## src/rtl/serial_adder.sv

```systemverilog
// Bit-serial add/subtract unit: one full-adder cell plus a carry flop, LSB first,
// with a start/busy/done handshake and registered sum/cout/ovf results.
`timescale 1ns/1ps
module serial_adder #(
   parameter int WIDTH = 8
) (
   input  logic             clk,
   input  logic             rst,
   input  logic             start,
   input  logic             sub,
   input  logic [WIDTH-1:0] a,
   input  logic [WIDTH-1:0] b,
   output logic             busy,
   output logic             done,
   output logic [WIDTH-1:0] sum,
   output logic             cout,
   output logic             ovf
);

   localparam int CNT_W = $clog2(WIDTH);
   localparam logic [CNT_W-1:0] LAST_BIT = CNT_W'(WIDTH - 1);

   typedef enum logic [1:0] {IDLE, RUN, DONE} state_t;

   state_t           state_q, state_d;
   logic [WIDTH-1:0] opa_q, opa_d;
   logic [WIDTH-1:0] opb_q, opb_d;
   logic [WIDTH-2:0] res_q, res_d;
   logic [CNT_W-1:0] cnt_q, cnt_d;
   logic             carry_q, carry_d;
   logic             a_msb_q, a_msb_d;
   logic             b_msb_q, b_msb_d;
   logic [WIDTH-1:0] sum_q, sum_d;
   logic             cout_q, cout_d;
   logic             ovf_q, ovf_d;

   logic             s_bit;
   logic             carry_next;
   logic [WIDTH-1:0] b_eff;

   always_ff @(posedge clk) begin
      if (rst) begin
         state_q <= IDLE;
         opa_q   <= '0;
         opb_q   <= '0;
         res_q   <= '0;
         cnt_q   <= '0;
         carry_q <= 1'b0;
         a_msb_q <= 1'b0;
         b_msb_q <= 1'b0;
         sum_q   <= '0;
         cout_q  <= 1'b0;
         ovf_q   <= 1'b0;
      end else begin
         state_q <= state_d;
         opa_q   <= opa_d;
         opb_q   <= opb_d;
         res_q   <= res_d;
         cnt_q   <= cnt_d;
         carry_q <= carry_d;
         a_msb_q <= a_msb_d;
         b_msb_q <= b_msb_d;
         sum_q   <= sum_d;
         cout_q  <= cout_d;
         ovf_q   <= ovf_d;
      end
   end

   always_comb begin
      state_d    = state_q;
      opa_d      = opa_q;
      opb_d      = opb_q;
      res_d      = res_q;
      cnt_d      = cnt_q;
      carry_d    = carry_q;
      a_msb_d    = a_msb_q;
      b_msb_d    = b_msb_q;
      sum_d      = sum_q;
      cout_d     = cout_q;
      ovf_d      = ovf_q;
      b_eff      = sub ? ~b : b;
      s_bit      = opa_q[0] ^ opb_q[0] ^ carry_q;
      carry_next = (opa_q[0] & opb_q[0]) | (opa_q[0] & carry_q) | (opb_q[0] & carry_q);

      unique case (state_q)
         IDLE: begin
            if (start) begin
               state_d = RUN;
               opa_d   = a;
               opb_d   = b_eff;
               carry_d = sub;
               cnt_d   = '0;
               res_d   = '0;
               a_msb_d = a[WIDTH-1];
               b_msb_d = b_eff[WIDTH-1];
            end
         end
         RUN: begin
            opa_d   = {1'b0, opa_q[WIDTH-1:1]};
            opb_d   = {1'b0, opb_q[WIDTH-1:1]};
            carry_d = carry_next;
            res_d   = (WIDTH-1)'({s_bit, res_q} >> 1);
            // The final bit goes straight to the result registers.
            if (cnt_q == LAST_BIT) begin
               state_d = DONE;
               sum_d   = {s_bit, res_q};
               cout_d  = carry_next;
               ovf_d   = (a_msb_q == b_msb_q) && (s_bit != a_msb_q);
            end else begin
               cnt_d = cnt_q + CNT_W'(1);
            end
         end
         DONE: begin
            state_d = IDLE;
         end
         default: begin
            state_d = IDLE;
         end
      endcase
   end

   assign busy = (state_q == RUN);
   assign done = (state_q == DONE);
   assign sum  = sum_q;
   assign cout = cout_q;
   assign ovf  = ovf_q;

endmodule

```

## config.mk

```make
export PLATFORM = ihp-sg13g2
export DESIGN_NAME = serial_adder
export DESIGN_NICKNAME = d
export VERILOG_FILES = /design/src/rtl/serial_adder.sv
export SDC_FILE = /design/constraint.sdc
export NUM_CORES = 1
export LEC_CHECK = 0
export BUFFER_PORTS_ARGS = -buffer_cell sg13g2_buf_2
export CORE_AREA = 18 18 117 120
export CTS_CLUSTER_DIAMETER = 60
export DETAILED_ROUTE_END_ITERATION = 10
export DIE_AREA = 0 0 135 138
export PLACE_DENSITY_LB_ADDON = 0.2
export SYNTH_ARGS = -nofsm -noshare
export SYNTH_HDL_FRONTEND = slang
export SYNTH_SLANG_ARGS = --single-unit
export TNS_END_PERCENT = 20
```

## constraint.sdc

```tcl
create_clock -name clk -period 1.4 [get_ports clk]
set_input_delay 0.28 -clock clk [delete_from_list [all_inputs] [get_ports clk]]
set_output_delay 0.28 -clock clk [all_outputs]
set_load 0.03 [all_outputs]
```

# Yosys cells after proc, flatten, opt, wreduce, memory -nomap -nowiden

Index checks and enable logic that the tools add are counted.

Bits in registers: 41
Latch bits: 0
Memory bits (writable): 0
ROM bits: 0
Bits of input ports: 20
Output and inout port bits: 12
Word-level logic and storage cells: 51
Memories kept: 0

Add/subtract/negate cells: 1
$mul: 0
Div/mod/pow operators: 0
$lt $le $gt $ge: 0
Equal/unequal tests: 8
Shift operators: 0
Multiplexer cells: 15
Bitwise operators: 8
Reduce and logical (&&, ||, !) cells: 8

Operator list:

| kind                                                                    | number |
|---|---|
| 8-bit case mux with 2 select lines                                      | 2 |
| 8-bit two-way mux                                                       | 3 |
| 7-bit case mux with 2 select lines                                      | 1 |
| 8-bit inverter                                                          | 1 |
| 2-bit AND reduction                                                     | 4 |
| 7-bit two-way mux                                                       | 1 |
| 3-bit two-way mux                                                       | 2 |
| 3-bit case mux with 2 select lines                                      | 1 |
| 2-bit two-way mux                                                       | 2 |
| 2-bit inequality test, second input constant                            | 2 |
| 2-bit case mux with 2 select lines                                      | 1 |
| 3-bit by 1-bit adder with 3-bit output, second input constant           | 1 |
| 1-bit bitwise AND                                                       | 3 |
| 3-bit == test, second input constant                                    | 1 |
| 3-bit AND reduction                                                     | 1 |
| 2-bit by 1-bit == test with 1-bit output, second input constant         | 1 |
| 2-bit == test, second input constant                                    | 1 |
| 2-bit zero test                                                         | 1 |
| 2-bit by 1-bit inequality test with 1-bit output, second input constant | 1 |
| 1-bit bitwise OR                                                        | 2 |
| 1-bit case mux with 2 select lines                                      | 1 |
| 2-bit nonzero test                                                      | 1 |
| 1-bit XOR                                                               | 2 |
| 1-bit == test                                                           | 1 |
| 3 further kinds                                                         | 3 |

# Depth between registers and ports, before layout

Gate-level depths: netlist (run 1).

Word-level depth: 4
Gate-level depth with buffers: 7
Gate-level depth less buffers: 4

# Least setup slack after synthesis (run 1)

Ideal clock, no wire load.

Path kind: register -> output
From: reg state_q[1]
To: out done
Data arrival time: 0.653 ns
Setup slack: 0.467 ns
Stages on the path, launching flop included: 3
Path buffers: 1
Path through: dfrbpq_1 > buf_1 > nor2b_1

Cells in the longest elaborated chain, start to end: 1

RTL lines:

| element                  | line | source |
|---|---|---|
| start: declaration       | 25   | `state_t state_q, state_d;` |
| start signal: assignment | 55   | `state_q <= state_d;` |
| 2-bit == test            | 123  | `assign done = (state_q == DONE);` |
| end: declaration         | 14   | `output logic done,` |

No other way between the ends.

# Final worst setup path (run 1)

Same ends and word-level chain as after synthesis.

==> flow_summary.json, run 1 <==
{
  "final_area_um2": 4451,
  "routedWlPerCell_um": 19.55,
  "fin_setup_tns_ns": 0,
  "period_share_pct": 92.67,
  "dp_slack_ns": 0.1902,
  "synth_xor_xnor_area_share_pct": 3.854,
  "vias": 1577,
  "gp_congestion": 0.4563,
  "rsz0062_at_grt": "false",
  "antenna_found_initial": 0,
  "syn_avg_cell_area_um2": 16.59,
  "critPathLaunch": "state_q[1]$_SDFFE_PP0P_",
  "p_leak_nw": 335.4,
  "final-hold-violation-count": 0,
  "synth_comb_area_leader": "simple AND/OR/NAND/NOR gates",
  "path_max_fanout": 8,
  "grt_pass1_vias": 1702,
  "dieArea_um2": 18630,
  "tap_cells": 0,
  "yosysTopAreaCell": "dfrbpq_1",
  "crit_path_start_kind": "flop",
  "cts_tree": "done",
  "cp-end-kind": "output pin",
  "status": "finished, final reports clean",
  "whs_ns": 0.2343,
  "remaining_drc_errors": 0,
  "ys_warn_count": 1,
  "seq_area_frac_synth_pct": 53.33,
  "grt_pass1_wl_um": 9900,
  "ios": 32,
  "htreeDepth": 3,
  "final_net_count": 331,
  "clock_skew_ns": 0.004401,
  "synth.distinct_cells": 28,
  "setup_ws_ns": 0.1027,
  "dp_hpwl_um": 4828,
  "grt_remaining_overflow": 0,
  "hold_class": "in -> reg",
  "coreArea_um2": 9671,
  "relSlewSlack_pct": 86.80,
  "synth_ff_type": "dfrbpq_1",
  "synth-simple-area-share_pct": 19.51,
  "io_buffers": 31,
  "die_y_um": 138,
  "clockRootBuffer": "buf_4",
  "firstDrtPassIters": 4,
  "ctsHoldBuffers": 0,
  "via_per_inst": 4.991,
  "maxSlewViolCount": 0,
  "reg2reg_slack_ns": 0.22,
  "numCtsBuffers": 9,
  "crit_type": "reg -> out",
  "start_util_pct": 38.95,
  "drive_gt1_share_pct": 14.24,
  "row_count": 26,
  "maxCapViolations": 0,
  "synth_compound_area_share_pct": 12.90,
  "synth.area.mux_share_pct": 3.854,
  "cts_buffer_depth": 2,
  "synthTopCellsByArea": "dfrbpq_1 (53%), nor2_1 (8.1%), nand2_1 (5.4%)",
  "die_w_um": 135,
  "cp.required_ns": 1.12,
  "vdd_drop_max_mv": 4.962,
  "clk_latency_ns": 0.23,
  "drt_iter0_drc": 67,
  "grt_usage_pct": 4.790,
  "r2r_start": "state_q[0]$_SDFFE_PP0P_",
  "drt-total-wl_um": 6179,
  "netlist_instances": 227,
  "dpl_cell_area_um2": 4280,
  "cp-endpoint": "done",
  "drv_fanout": 0,
  "fillers": 620,
  "ys_ff_latch": 41,
  "clock-sinks": 41,
  "areaGrowthSynthToFinish_pct": 18.16,
  "reg2regPathDepth": 6,
  "clkTransAtPathRegs_ns": 0.05,
  "arrival_ns": 1.02,
  "seq_area_um2": 2009,
  "synth_area_um2": 3767,
  "power.density_nw_per_um2": 538.7,
  "antenna_left": 0,
  "netlist.area_leader.share_pct": 53.33,
  "tightest_slew_ns": 0.3310,
  "finalSetupViolCount": 0,
  "r2r_end": "opa_q[0]$_SDFFE_PP0P_",
  "grt_max_degree": 9,
  "fin_crit_ns": 1.297,
  "diodes": 0,
  "multi_input_area_um2": 1511,
  "fmax_mhz": 770.8
}
==> through the flow <==
step	util, %	instances	power [mW]
finish	46.02	316	2.398
global route	46.02	316	2.498
CTS	46.00	316	2.420
detailed placement	44.26	300	1.897
global placement	44.26	300	1.895
floorplan	-	267	1.848
==> cells by family (layout without fill, tap and decap cells) <==
group | Yosys count | count (layout)
and+or+nand+nor | 93 | 93
AOI/OAI and AO/OA | 49 | 49
DFF | 41 | 41
buffers and inverters | 25 | 74
xor gates and xnor gates | 10 | 10
muxes | 8 | 8
other | 1 | 41
==> cell usage in the layout, fill, tap and decap left out <==
cell      netlist  layout
nand3b_1        2       2
nor2_1         42      42
xnor2_1         9       9
tiehi           1      41
nor2b_1         3       3
dfrbpq_1       41      41
buf_2           2      33
a21o_1          1       1
o21ai_1        14      14
a21oi_2         1       1
nand2_1        28      28
and4_1          1       1
nand4_1         1       1
xor2_1          1       1
a21oi_1        17      17
buf_1           7      15
inv_2           1       1
inv_1           9      16
nor2b_2         1       1
or2_1           3       3
buf_4           3       9
nand3_1         2       2
a22oi_1        15      15
nor3_1          7       7
nand2b_1        3       3
mux2_1          8       8
a221oi_1        1       1
==> cells in the mapped netlist, drive strengths merged, types with 3 or more instances <==
cell and n:
nor3 7, nand2b 3, dfrbpq 41, buf 15, a21oi 18, o21ai 14
inv 10, nor2b 4, mux2 8, xnor2 9, or2 3, nand2 28
a22oi 15, nor2 42
==> what timing repair did <==
item,in CTS,in global routing
setup buffers,0,0
resized for setup,0,1
endpoints found under the setup margin,0,1
==> registers in the layout (all words and copies together) (netlist names) <==
name     cells
sum          8
b_msb_q      1
res_q        7
cout         1
state_q      2
a_msb_q      1
cnt_q        3
carry_q      1
ovf          1
opb_q        8
opa_q        8
==> routing by layer <==
layer   GRT usage, %  wire, um  up-vias
Metal5             0         0        -
Metal4             0        19        0
Metal3         8.122      2708        6
Metal2         11.32      3451      648
Metal1             -         -      923
==> worst min path at each step <==
stage,endpoint,cells after the start,startpoint
after floorplan,sum[0]$_SDFFE_PP0P_,2,res_q[0]$_SDFFE_PP0P_
after global placement,opa_q[7]$_SDFFE_PP0P_,2,opa_q[7]$_SDFFE_PP0P_
after detailed placement,sum[5]$_SDFFE_PP0P_,2,sum[5]$_SDFFE_PP0P_
after CTS,opa_q[7]$_SDFFE_PP0P_,2,rst
after global routing,opa_q[7]$_SDFFE_PP0P_,2,rst
final,opa_q[7]$_SDFFE_PP0P_,2,rst
==> report_power, final <==
part	switching [mW]	internal, mW	total (mW)
registers	0.0238	1.65	1.67
clock network	0.271	0.251	0.523
logic	0.116	0.0889	0.205
==> area by class of cell <==
cell class	count	share of cell area (%)
repair buffers	48	9.172
tie cells	41	6.686
clock buffers	9	2.935
clock inverters	7	0.8561
inverters	10	1.264
multi-input cells	160	33.96
flip-flops and latches	41	45.13
==> worst max-delay path, stage by stage, from the launching register on <==
cell and delay [ns]:
dfrbpq_1 0.21, buf_1 0.14, buf_1 0.18, nor2b_1 0.13, buf_2 0.13
Power figures use the tool's default switching activity.
==> run 2: changes to the inputs <==
- PLACE_DENSITY_LB_ADDON: 0.2 -> unset
- SKIP_CTS_REPAIR_TIMING: unset -> 1
==> flow_summary.json, run 2 (synthesis gave the netlist of run 1 again) <==
{
  "grt_pass1_vias": 1672,
  "drv_fanout": 0,
  "final_cells": 321,
  "cp.required_ns": 1.12,
  "critPathLaunch": "state_q[0]$_SDFFE_PP0P_",
  "fin_crit_ns": 1.279,
  "setup_ws_ns": 0.1214,
  "dp_hpwl_um": 4830,
  "gp_congestion": 0.4542,
  "grt_remaining_overflow": 0,
  "start_util_pct": 38.95,
  "clockRootBuffer": "buf_4",
  "final_net_count": 336,
  "drt-total-wl_um": 6263,
  "cts_tree": "done",
  "finalSetupViolCount": 0,
  "die_y_um": 138,
  "die_w_um": 135,
  "power_mw": 2.407,
  "crit_path_start_kind": "flop",
  "clock-sinks": 41,
  "coreArea_um2": 9671,
  "status": "finished, final reports clean",
  "grt_max_degree": 9,
  "vias": 1607,
  "tap_cells": 0,
  "tightest_slew_ns": 0.2871,
  "reg2reg_slack_ns": 0.24,
  "relSlewSlack_pct": 88.55,
  "vdd_drop_max_mv": 4.740,
  "io_buffers": 31,
  "dieArea_um2": 18630,
  "clk_latency_ns": 0.23,
  "crit_type": "reg -> out",
  "areaGrowthSynthToFinish_pct": 19.17,
  "cp-end-kind": "output pin",
  "row_count": 26,
  "period_share_pct": 91.33,
  "final-hold-violation-count": 0,
  "reg2regPathDepth": 5,
  "ios": 32,
  "drive_gt1_share_pct": 14.33,
  "cp-endpoint": "busy",
  "drt_iter0_drc": 101,
  "power.density_nw_per_um2": 536.3,
  "via_per_inst": 5.006,
  "grt_usage_pct": 4.926,
  "rsz0062_at_grt": "false",
  "layout_commonest_cell": "nor2_1",
  "antenna_found_initial": 0,
  "r2r_start": "state_q[1]$_SDFFE_PP0P_",
  "remaining_drc_errors": 0,
  "r2r_end": "opa_q[4]$_SDFFE_PP0P_",
  "antenna_left": 0,
  "path_max_fanout": 7,
  "diodes": 0,
  "numCtsBuffers": 9,
  "maxCapViolations": 0,
  "whs_ns": 0.2400,
  "clock_skew_ns": 0.005679,
  "mostFrequentLayoutCells": "nor2_1 (42), tiehi (41), dfrbpq_1 (40)",
  "grt_pass1_wl_um": 10040,
  "place_inst": 302,
  "dp_slack_ns": 0.2018,
  "htreeDepth": 3,
  "clkTransAtPathRegs_ns": 0.05,
  "fmax_mhz": 782.1,
  "hold_class": "in -> reg",
  "routedWlPerCell_um": 19.51,
  "maxSlewViolCount": 0,
  "cts_buffer_depth": 2,
  "firstDrtPassIters": 4,
  "arrival_ns": 1.00,
  "postLayoutCoreUtil_pct": 46.42,
  "p_leak_nw": 335.7
}
-- run 2: cell count changes in the layout (fill, tap and decap cells not counted) --
cell	previous run	this run
buf_1	15	20
dfrbpq_1	41	40
dfrbpq_2	0	1
-- run 2: critical path: stages (launching register included) --
cell      delay [ns]
dfrbpq_2        0.22
nor2b_2         0.15
buf_2           0.14
buf_2           0.12
buf_2           0.13
-- run 2: worst min-delay path by stage --
stage	from	to	slack (ns)	cells past startpoint
2_1_floorplan	res_q[0]$_SDFFE_PP0P_	sum[0]$_SDFFE_PP0P_	0.27	2
3_3_place_gp	opa_q[7]$_SDFFE_PP0P_	opa_q[7]$_SDFFE_PP0P_	0.29	2
3_5_place_dp	cout$_SDFFE_PP0P_	cout$_SDFFE_PP0P_	0.29	2
4_1_cts	rst	opa_q[6]$_SDFFE_PP0P_	0.24	2
5_1_grt	rst	opa_q[6]$_SDFFE_PP0P_	0.23	2
6_report	rst	opa_q[6]$_SDFFE_PP0P_	0.24	2
-- run 2: cell type report --
type | count | area (um2)
Tie cell | 41 | 297.6
Sequential cell | 41 | 2010
Clock buffer | 9 | 130.6
Clock inverter | 7 | 38.10
Inverter | 10 | 56.25
Multi-Input combinational cell | 160 | 1511
Fill cell | 608 | 5182
Timing Repair Buffer | 53 | 444.5
-- run 2: power by group --
| part | switching [mW] | internal (mW) |
|---|---|---|
| registers | 0.0272 | 1.65 |
| clock network | 0.272 | 0.251 |
| logic | 0.118 | 0.0921 |
| total | 0.417 | 1.99 |
-- run 2: routing by layer --
layer / wire length, um / GRT usage [%] / share of wire, % / up-vias
Metal3: 2534 / 7.542 / 40 / 12
Metal5: 13 / 0 / 0.21 / -
Metal1: - / - / - / 933
Metal2: 3644 / 12.67 / 58 / 660
Metal4: 70 / 0 / 1.1 / 2
-- run 2: through the flow --
step / setup TNS (ns) / instance area [um2]
after CTS: -0.05364 / 4462
final: 0 / 4489
after global routing: 0 / 4489
after floorplan: 0 / 4057
after global placement: 0 / 4293
after detailed placement: 0 / 4293
==> run 3: changes to the inputs <==
- CORE_AREA: 18 18 117 120 -> 18 18 98 101
- DIE_AREA: 0 0 135 138 -> 0 0 116 119
- PLACE_DENSITY: unset -> 0.85
==> flow_summary.json, run 3 (synthesis gave the netlist of run 1 again) <==
{
  "dp_hpwl_um": 4822,
  "die_y_um": 119,
  "seq_area_um2": 2009,
  "cts_buffer_depth": 2,
  "vdd_drop_max_mv": 4.292,
  "wl_metal2_um": 3559,
  "crit_type": "reg -> out",
  "place_inst": 301,
  "reg2regPathDepth": 6,
  "grt_pass1_wl_um": 10310,
  "cp.required_ns": 1.12,
  "final_net_count": 332,
  "fin_crit_ns": 1.231,
  "grt_remaining_overflow": 0,
  "power.density_nw_per_um2": 538.3,
  "grt_max_degree": 9,
  "areaGrowthSynthToFinish_pct": 18.55,
  "numCtsBuffers": 9,
  "start_util_pct": 59.55,
  "drt_iter0_drc": 58,
  "drv_fanout": 0,
  "diodes": 0,
  "antenna_found_initial": 0,
  "cts_tree": "done",
  "clock-sinks": 41,
  "row_count": 21,
  "firstDrtPassIters": 4,
  "arrival_ns": 0.95,
  "wl_metal4_um": 118,
  "fin_setup_tns_ns": 0,
  "ios": 32,
  "mostFrequentLayoutCells": "nor2_1 (42), dfrbpq_1 (41), tiehi (41)",
  "slowest_stage": "buf_1",
  "maxSlewViolCount": 0,
  "status": "finished, final reports clean",
  "fillers": 302,
  "relSlewSlack_pct": 86.11,
  "grt_usage_pct": 6.641,
  "clockRootBuffer": "buf_4",
  "grt_pass1_vias": 1738,
  "wl_metal3_um": 2474,
  "maxCapViolations": 0,
  "power_mw": 2.404,
  "hold-path-cell-count": 2,
  "path_max_fanout": 7,
  "finalSetupViolCount": 0,
  "period_share_pct": 87.94,
  "clk_latency_ns": 0.23,
  "p_leak_nw": 136.3,
  "final-hold-violation-count": 0,
  "io_buffers": 31,
  "drive_gt1_share_pct": 14.51,
  "drt-total-wl_um": 6161,
  "tap_cells": 0,
  "coreArea_um2": 6325,
  "crit_chain": "nor2b_2 -> buf_1 -> buf_2",
  "fmax_mhz": 812.3,
  "layout_commonest_cell": "nor2_1",
  "gp_congestion": 0.4586,
  "cp-end-kind": "output pin",
  "tightest_slew_ns": 0.3482,
  "multi_input_area_um2": 1511,
  "clock_skew_ns": 0.004176,
  "via_per_inst": 5.224,
  "dieArea_um2": 13800,
  "clkTransAtPathRegs_ns": 0.04,
  "rsz0062_at_grt": "false",
  "remaining_drc_errors": 0,
  "final_cells": 317,
  "vias": 1656,
  "routedWlPerCell_um": 19.44,
  "hold_class": "in -> reg",
  "crit_path_start_kind": "flop",
  "antenna_left": 0,
  "slowest_delay_ns": 0.21,
  "die_w_um": 116,
  "htreeDepth": 3
}
-- run 3: changes by cell type in the layout (fill, tap and decap cells not counted) --
cell      delta
buf_1        -5
buf_4        +1
dfrbpq_1     +1
dfrbpq_2     -1
-- run 3: critical path: cells and delay by family, from the launching register on --
kind	cells	cell delay (ns)
buffers and inverters	2	0.38
flip-flops	1	0.18
AND/OR/NAND/NOR	1	0.16
-- run 3: path summary, 6_finish.rpt --
check	start	endpoint	slack (ns)
worst max register to register	state_q[0]$_SDFFE_PP0P_	opa_q[2]$_SDFFE_PP0P_	0.18
worst min register to register	sum[3]$_SDFFE_PP0P_	sum[3]$_SDFFE_PP0P_	0.30
worst max-delay path	state_q[0]$_SDFFE_PP0P_	busy	0.17
worst min-delay path	rst	opa_q[1]$_SDFFE_PP0P_	0.24
-- run 3: layout make-up --
type | instances | area share (%)
clock buffers | 9 | 2.926
clock inverters | 7 | 0.8533
inverters | 10 | 1.260
multi-input cells | 160 | 33.85
flip-flops and latches | 41 | 44.98
tie cells | 41 | 6.664
repair buffers | 49 | 9.468
-- run 3: per-layer routing --
layer | GRT usage [%] | share of wire [%]
Metal5 | 0 | 0.13
Metal4 | 0 | 1.9
Metal3 | 9.149 | 40
Metal2 | 18.86 | 58
-- run 3: through the flow --
| step | utilization, % | setup WS [ns] | cell area [um2] | hold slack, ns |
|---|---|---|---|---|
| 3_3_place_gp | 67.93 | 0.2862 | 4297 | 0.2877 |
| 4_1_cts | 70.60 | 0.1608 | 4465 | 0.2227 |
| 3_5_place_dp | 67.93 | 0.2132 | 4297 | 0.2919 |
| 6_report | 70.60 | 0.1689 | 4465 | 0.2351 |
| 5_1_grt | 70.60 | 0.07851 | 4465 | 0.2158 |
| 2_1_floorplan | - | 0.4667 | 4057 | 0.2737 |
-- run 3: where the power goes --
| part | total (mW) | internal [mW] | switching (mW) |
|---|---|---|---|
| registers | 1.67 | 1.65 | 0.0251 |
| clock network | 0.522 | 0.251 | 0.271 |
| logic | 0.210 | 0.0894 | 0.121 |
